File: src/rtl/hydra_pkg.sv
// Shared types, constants and helpers for the hydra packet router.
package hydra_pkg;

  localparam int unsigned PKT_W_MAX = 256;
  localparam int unsigned CHIP_ID_W = 8;
  localparam logic [CHIP_ID_W-1:0] BROADCAST_ID = 8'hFF;

  // Packets are zero-extended to PKT_W_MAX so these helpers serve any router WIDTH.
  typedef logic [PKT_W_MAX-1:0] packet_t;

  function automatic logic [CHIP_ID_W-1:0] get_chip_id(input packet_t pkt,
                                                       input int unsigned lsb);
    return CHIP_ID_W'(pkt >> lsb);
  endfunction

  // Zero padding leaves parity unchanged, so the reduction covers the real bits only.
  function automatic logic odd_parity_ok(input packet_t pkt);
    return ^pkt;
  endfunction

endpackage

File: src/rtl/hydra_fifo.sv
// Synchronous FIFO with registered storage output (no fall-through) and async active-high reset.
module hydra_fifo #(
  parameter int unsigned Width = 64,
  parameter int unsigned Depth = 8
) (
  input  logic             clk_i,
  input  logic             reset_i,
  input  logic             push_i,
  input  logic [Width-1:0] data_i,
  input  logic             pop_i,
  output logic [Width-1:0] data_o,
  output logic             full_o,
  output logic             empty_o
);
  localparam int unsigned AW = $clog2(Depth);

  logic [Depth-1:0][Width-1:0] mem_q;
  logic [AW:0]                 wr_q, wr_d, rd_q, rd_d;
  logic                        do_push, do_pop;

  assign empty_o = (wr_q == rd_q);
  assign full_o  = (wr_q[AW] != rd_q[AW]) && (wr_q[AW-1:0] == rd_q[AW-1:0]);
  assign data_o  = mem_q[rd_q[AW-1:0]];
  assign do_push = push_i & ~full_o;
  assign do_pop  = pop_i & ~empty_o;

  always_comb begin
    wr_d = wr_q;
    rd_d = rd_q;
    if (do_push) wr_d = wr_q + 1'b1;
    if (do_pop)  rd_d = rd_q + 1'b1;
  end

  always_ff @(posedge clk_i or posedge reset_i) begin
    if (reset_i) begin
      mem_q <= '0;
      wr_q  <= '0;
      rd_q  <= '0;
    end else begin
      if (do_push) mem_q[wr_q[AW-1:0]] <= data_i;
      wr_q <= wr_d;
      rd_q <= rd_d;
    end
  end

endmodule

File: src/rtl/hydra_packet_router.sv
// Per-node packet router: round-robin ingress into up/down FIFOs, multicast egress with done bits.
// Optional HYDRA_PARITY_CHECK_EN: bad-parity ingress packets are accepted, dropped and counted.
module hydra_packet_router
  import hydra_pkg::*;
#(
  parameter int unsigned NUM_PORTS     = 4,
  parameter int unsigned WIDTH         = 64,
  parameter int unsigned FIFO_DEPTH    = 8,
  parameter int unsigned CHIP_ID_LSB   = 2,
  parameter int unsigned DROP_CNT_BITS = 16
) (
  input  logic                             clk_i,
  input  logic                             reset_i,
  input  logic [CHIP_ID_W-1:0]             chip_id_i,
  input  logic [NUM_PORTS-1:0]             upstream_mask_i,
  input  logic [NUM_PORTS-1:0][WIDTH-1:0]  rx_data_i,
  input  logic [NUM_PORTS-1:0]             rx_valid_i,
  output logic [NUM_PORTS-1:0]             rx_ready_o,
  output logic [NUM_PORTS-1:0][WIDTH-1:0]  tx_data_o,
  output logic [NUM_PORTS-1:0]             tx_valid_o,
  input  logic [NUM_PORTS-1:0]             tx_ready_i,
  input  logic [WIDTH-1:0]                 core_in_data_i,
  input  logic                             core_in_valid_i,
  output logic                             core_in_ready_o,
  output logic [WIDTH-1:0]                 core_out_data_o,
  output logic                             core_out_valid_o,
  input  logic                             core_out_ready_i,
  output logic [DROP_CNT_BITS-1:0]         drop_count_o
);
  localparam int unsigned NR_UP = NUM_PORTS + 1;
  localparam int unsigned UPW   = $clog2(NR_UP);
  localparam int unsigned DNW   = (NUM_PORTS > 1) ? $clog2(NUM_PORTS) : 1;
  localparam int unsigned DCW   = DROP_CNT_BITS + 1;

  // First requester at or after ptr in cyclic order; returns n when nobody requests.
  function automatic int unsigned rr_pick(input logic [NUM_PORTS:0] req, input int unsigned n,
                                          input int unsigned ptr);
    logic               found;
    int unsigned        idx;
    logic [NUM_PORTS:0] rot;
    found   = 1'b0;
    rr_pick = n;
    for (int unsigned k = 0; k < NR_UP; k++) begin
      idx = ptr + k;
      if (idx >= n) idx = idx - n;
      rot = req >> idx;
      if (!found && k < n && rot[0]) begin
        rr_pick = idx;
        found   = 1'b1;
      end
    end
  endfunction

  logic [UPW-1:0]           up_ptr_q, up_ptr_d;
  logic [DNW-1:0]           dn_ptr_q, dn_ptr_d;
  logic [NUM_PORTS-1:0]     up_done_q, up_done_d, up_vld, up_acc_out;
  logic [NUM_PORTS:0]       dn_done_q, dn_done_d, dn_vld, dn_acc_out, dn_tgt, dn_rdy;
  logic [NUM_PORTS:0]       up_req, dn_req;
  logic [DROP_CNT_BITS-1:0] drop_q, drop_d;
  logic [DCW-1:0]           drop_sum;
  logic [2:0]               drop_inc;
  int unsigned              up_win, dn_win;
  logic [WIDTH-1:0]         up_in, dn_in, up_head, dn_head;
  logic                     up_full, up_empty, dn_full, dn_empty;
  logic                     up_acc, dn_acc, up_par_ok, dn_par_ok, up_pop, dn_pop;
  logic [CHIP_ID_W-1:0]     dn_id;
  logic                     dn_bcast, dn_self;

  // Ingress: requests, grants and ready
  always_comb begin
    up_req = '0;
    dn_req = '0;
    for (int unsigned i = 0; i < NUM_PORTS; i++) begin
      up_req[i] = rx_valid_i[i] & ~upstream_mask_i[i];
      dn_req[i] = rx_valid_i[i] & upstream_mask_i[i];
    end
    up_req[NUM_PORTS] = core_in_valid_i;
  end

  assign up_win = rr_pick(up_req, NR_UP, 32'(up_ptr_q));
  assign dn_win = rr_pick(dn_req, NUM_PORTS, 32'(dn_ptr_q));
  assign up_acc = (up_win != NR_UP) & ~up_full & ~reset_i;
  assign dn_acc = (dn_win != NUM_PORTS) & ~dn_full & ~reset_i;

  always_comb begin
    up_in = core_in_data_i;
    dn_in = '0;
    for (int unsigned i = 0; i < NUM_PORTS; i++) begin
      if (up_win == i) up_in = rx_data_i[i];
      if (dn_win == i) dn_in = rx_data_i[i];
      rx_ready_o[i] = upstream_mask_i[i] ? (dn_acc && dn_win == i) : (up_acc && up_win == i);
    end
    core_in_ready_o = up_acc && (up_win == NUM_PORTS);
  end

`ifdef HYDRA_PARITY_CHECK_EN
  assign up_par_ok = odd_parity_ok(packet_t'(up_in));
  assign dn_par_ok = odd_parity_ok(packet_t'(dn_in));
`else
  assign up_par_ok = 1'b1;
  assign dn_par_ok = 1'b1;
`endif

  always_comb begin
    up_ptr_d = up_ptr_q;
    dn_ptr_d = dn_ptr_q;
    if (up_acc) up_ptr_d = (up_win == NR_UP - 1) ? '0 : UPW'(up_win + 1);
    if (dn_acc) dn_ptr_d = (dn_win == NUM_PORTS - 1) ? '0 : DNW'(dn_win + 1);
  end

  hydra_fifo #(.Width(WIDTH), .Depth(FIFO_DEPTH)) u_up_fifo (
    .clk_i  (clk_i),
    .reset_i(reset_i),
    .push_i (up_acc & up_par_ok),
    .data_i (up_in),
    .pop_i  (up_pop),
    .data_o (up_head),
    .full_o (up_full),
    .empty_o(up_empty)
  );

  hydra_fifo #(.Width(WIDTH), .Depth(FIFO_DEPTH)) u_down_fifo (
    .clk_i  (clk_i),
    .reset_i(reset_i),
    .push_i (dn_acc & dn_par_ok),
    .data_i (dn_in),
    .pop_i  (dn_pop),
    .data_o (dn_head),
    .full_o (dn_full),
    .empty_o(dn_empty)
  );

  // Egress: head is multicast; it pops once every target is done or accepting now
  assign up_vld     = {NUM_PORTS{~up_empty}} & upstream_mask_i & ~up_done_q;
  assign up_acc_out = up_vld & tx_ready_i;
  assign up_pop     = ~up_empty & (&(~upstream_mask_i | up_done_q | up_acc_out));
  assign up_done_d  = up_pop ? '0 : (up_done_q | up_acc_out);

  assign dn_id    = get_chip_id(packet_t'(dn_head), CHIP_ID_LSB);
  assign dn_bcast = (dn_id == BROADCAST_ID);
  assign dn_self  = (dn_id == chip_id_i);
  assign dn_tgt   = {dn_bcast | dn_self, (dn_bcast | ~dn_self) ? ~upstream_mask_i : '0};
  assign dn_rdy   = {core_out_ready_i, tx_ready_i};

  assign dn_vld     = {NR_UP{~dn_empty}} & dn_tgt & ~dn_done_q;
  assign dn_acc_out = dn_vld & dn_rdy;
  assign dn_pop     = ~dn_empty & (&(~dn_tgt | dn_done_q | dn_acc_out));
  assign dn_done_d  = dn_pop ? '0 : (dn_done_q | dn_acc_out);

  always_comb begin
    for (int unsigned i = 0; i < NUM_PORTS; i++) begin
      tx_valid_o[i] = upstream_mask_i[i] ? up_vld[i] : dn_vld[i];
      tx_data_o[i]  = upstream_mask_i[i] ? up_head : dn_head;
    end
  end

  assign core_out_valid_o = dn_vld[NUM_PORTS];
  assign core_out_data_o  = dn_head;

  // Drops: empty target sets plus parity rejects, saturating
  assign drop_inc = {2'b00, up_pop & ~|upstream_mask_i} + {2'b00, dn_pop & ~|dn_tgt}
                  + {2'b00, up_acc & ~up_par_ok} + {2'b00, dn_acc & ~dn_par_ok};
  assign drop_sum = {1'b0, drop_q} + DCW'(drop_inc);
  assign drop_d   = drop_sum[DROP_CNT_BITS] ? '1 : drop_sum[DROP_CNT_BITS-1:0];
  assign drop_count_o = drop_q;

  always_ff @(posedge clk_i or posedge reset_i) begin
    if (reset_i) begin
      up_ptr_q  <= '0;
      dn_ptr_q  <= '0;
      up_done_q <= '0;
      dn_done_q <= '0;
      drop_q    <= '0;
    end else begin
      up_ptr_q  <= up_ptr_d;
      dn_ptr_q  <= dn_ptr_d;
      up_done_q <= up_done_d;
      dn_done_q <= dn_done_d;
      drop_q    <= drop_d;
    end
  end

endmodule

File: config.mk
export PLATFORM = asap7
export DESIGN_NAME = hydra_packet_router
export DESIGN_NICKNAME = d
export VERILOG_FILES = /design/src/rtl/hydra_pkg.sv /design/src/rtl/hydra_fifo.sv /design/src/rtl/hydra_packet_router.sv
export SDC_FILE = /design/constraint.sdc
export NUM_CORES = 2
export LEC_CHECK = 0
export BUFFER_PORTS_ARGS = -buffer_cell BUFx2_ASAP7_75t_R
export CAP_MARGIN = 20
export CORE_ASPECT_RATIO = 1.75
export CORE_MARGIN = 1
export CORE_UTILIZATION = 52
export CORNER = BC
export CTS_BUF_LIST = BUFx8_ASAP7_75t_R
export DETAILED_ROUTE_END_ITERATION = 10
export PLACE_DENSITY = 0.73
export SETUP_SLACK_MARGIN = 40.0
export SLEW_MARGIN = 5
export SYNTH_ARGS = -nofsm -noshare
export SYNTH_HDL_FRONTEND = slang
export SYNTH_HIERARCHICAL = 1
export SYNTH_MINIMUM_KEEP_SIZE = 0
export SYNTH_SLANG_ARGS = --single-unit
File: constraint.sdc
# times in ps, capacitances in fF
create_clock -name clk_i -period 2450 [get_ports clk_i]
set_input_delay 490 -clock clk_i [delete_from_list [all_inputs] [get_ports clk_i]]
set_output_delay 490 -clock clk_i [all_outputs]
set_load 2 [all_outputs]
==> run metrics <==
status=finished with violations; failing checks=max-slew violations; Synth top area share=40.2%; leading cell type in the layout, fill and taps excluded=OA21x2; Yosys warnings=34; overall routing resource usage=16.9%; nets=9389; #FFs+latches synth=1070; Worst Reg-to-Reg Cells=15; Clock Latency Late Sink=84 ps; Placed Cells=9468; Port Buffers=689; core area=1930 um^2; commonest non-fill, non-tap cells in the layout=OA21x2 (1164), INVx1 (1116), DFFASRHQNx1 (1070), TIEHIx1 (1070), OR3x1 (1055); H-tree depth=3; Worst slew margin=-18.1%; peak supply drop=0.00250 V; Max Clock Freq=639 MHz; Slew @ Worst Pin=378 ps; largest net degree at the start of global routing=161; RSZ-0062 raised after global routing=false; crit path kind=primary input to primary output; clock-pin slew on the worst setup and hold paths=12 ps; FF-to-FF setup slack=1484 ps; Period Utilization, post-route=63.9%; drt pass-1 iters=5; vias in the first global route=72400; count of final setup violators=0; hold path depth=1; xor/xnor share of the synthesized area=0.636%; routed vias/inst=8.58; CTS Hold Bufs=0; Root Buffer=BUFx8; Final Max Slew Viols=103; post-route insts no fill=9676; adder-cell share of the synthesized area=0.0202%; max cap viols=0; post-synthesis compound-gate area fraction=28.8%; post-synth top area cell=DFFASRHQNx1; drt initial violations=2480; Crit Path Max Fanout=70; Antenna Diode Count=0; Rows=215; sequential area share after synthesis=40.2%; GPL Wtd Cong=0.622; DR DRC count=0; first-pass GRT wire length=44300 um; CTS Sinks=1070; worst endpoint required time=1960 ps; total congestion overflow=0; post-route ant nets=0; setup tns final=0 ps; Cells after Synth=7942; DR WL/cell=3.23 um; largest family of logic cells by synthesized area=compound AO/OA/AOI/OAI gates; Final min period=1565 ps; synth top area cells=DFFASRHQNx1 (40%), OA21x2 (12%), OR3x1 (9.2%); Pwr Density=5290 nW/um^2; Simple-Gate Fraction of Synth Area=18.9%; area growth from synthesis to layout=8.44%; share of cells above drive strength 1=33.0%; syn_area_per_cell=0.127 um^2; Resized Gates After CTS=0; Final Skew=9.55 ps; Final Hold Viols=0; postcts setup bufs=0; startpoint types=primary input; DRT Wirelength=31200 um; CP Capture Type=primary output; Die ar.=2130 um^2; Distinct cells, synth=45; Die H=60.3 um; cts bufs inserted=110; clock tree buffer depth=3; hpwl dp=19000 um; vias=83000; Mapped Area=1010 um^2; P_leak=0.541 uW; CTS tree=done; Die X=35.3 um; Initial Util=52.2%; crit path DAT=1075 ps; I/O pins=690; Hold Crit Class=flop to flop
-- registers in the layout (all words and copies together), names as in the netlist --
name / cells
u_down_fifo/wr_q: 4
drop_count_o: 16
u_up_fifo/wr_q: 4
up_ptr_q: 3
u_down_fifo/mem_q: 512
u_down_fifo/rd_q: 4
dn_done_q: 5
u_up_fifo/mem_q: 512
u_up_fifo/rd_q: 4
up_done_q: 4
dn_ptr_q: 2
-- cell usage after synthesis (all sizes together) --
cell type and number:
AND2 318, AND3 31, AND4 79, AO21 832, AO211 2, AO22 36
AO221 40, AO222 30, AO31 65, AO32 138, AO33 2, AOI21 17
AOI211 2, AOI22 4, AOI221 1, BUF 860, DFFASRHQN 1070, FA 1
INV 1088, NAND2 404, NAND3 1, NOR2 157, NOR3 2, OA21 1164
OA211 390, OA31 2, OAI21 12, OAI22 2, OR2 11, OR3 1056
OR4 81, OR5 1, TIEHI 3, XNOR2 27, XOR2 13
-- power breakdown --
part | internal (uW) | switching, uW
Clock | 274 | 241
Sequential | 1210 | 197
Combinational | 1800 | 2060
-- area by class of cell --
type,instances,area [um^2]
Tie cell,1070,46.8
Inverter,1088,48.0
Clock buffer,146,25.5
Fill cell,10400,837
Multi-Input combinational cell,4921,488
Clock inverter,60,3.00
Sequential cell,1070,406
Tap cell,538,15.7
Timing Repair Buffer,783,61.1
-- kinds of logic (layout without fill, tap and decap cells) --
kind of cell,count (synthesis),count (layout)
fa+ha+maj,1,1
xor+xnor,40,40
buf+inv,1948,2077
simple gates,2141,2141
flops,1070,1070
compound gates,2739,2739
other cells,3,1070
-- through the flow --
| stage | hold WS [ps] | setup slack, ps | area, um^2 | total power, uW | util, % |
|---|---|---|---|---|---|
| floorplan | 37.1 | 959 | 1060 | 4690 | - |
| global placement | 38.5 | 909 | 1060 | 5160 | 55.1 |
| detailed placement | 39.5 | 905 | 1060 | 5200 | 55.1 |
| CTS | 39.8 | 901 | 1090 | 5710 | 56.6 |
| global route | 41.4 | 871 | 1090 | 5920 | 56.7 |
| finish | 39.6 | 885 | 1090 | 5780 | 56.7 |
-- critical path, cell delays in order --
cell and delay (ps):
BUFx2 77, INVx2 95, AND3x1 27, OA211x2 28, NOR3x2 18, AND3x1 47, AND3x4 57, AO32x1 35
AOI211x1 83, AO32x1 49, BUFx2 18
-- path summary, 6_finish.rpt --
| kind | from | to |
|---|---|---|
| max reg2reg | up_ptr_q[1] | u_up_fifo/mem_q[271] |
| max in group asynchronous | reset_i | u_up_fifo/mem_q[73] |
| max | upstream_mask_i[3] | rx_ready_o[1] |
| min reg2reg | dn_done_q[2] | dn_done_q[2] |
| min | dn_done_q[2] | dn_done_q[2] |
| min in group asynchronous | reset_i | up_ptr_q[0] |
-- metal layers --
metal	share of wire [%]	wire length, um	global-route usage, %
M7	0.061	19	0.0931
M6	0.074	23	0
M5	3.6	1130	3.95
M4	19	5960	7.87
M3	47	14800	33.9
M2	30	9280	37.4
(Power assumes the default switching activity.)
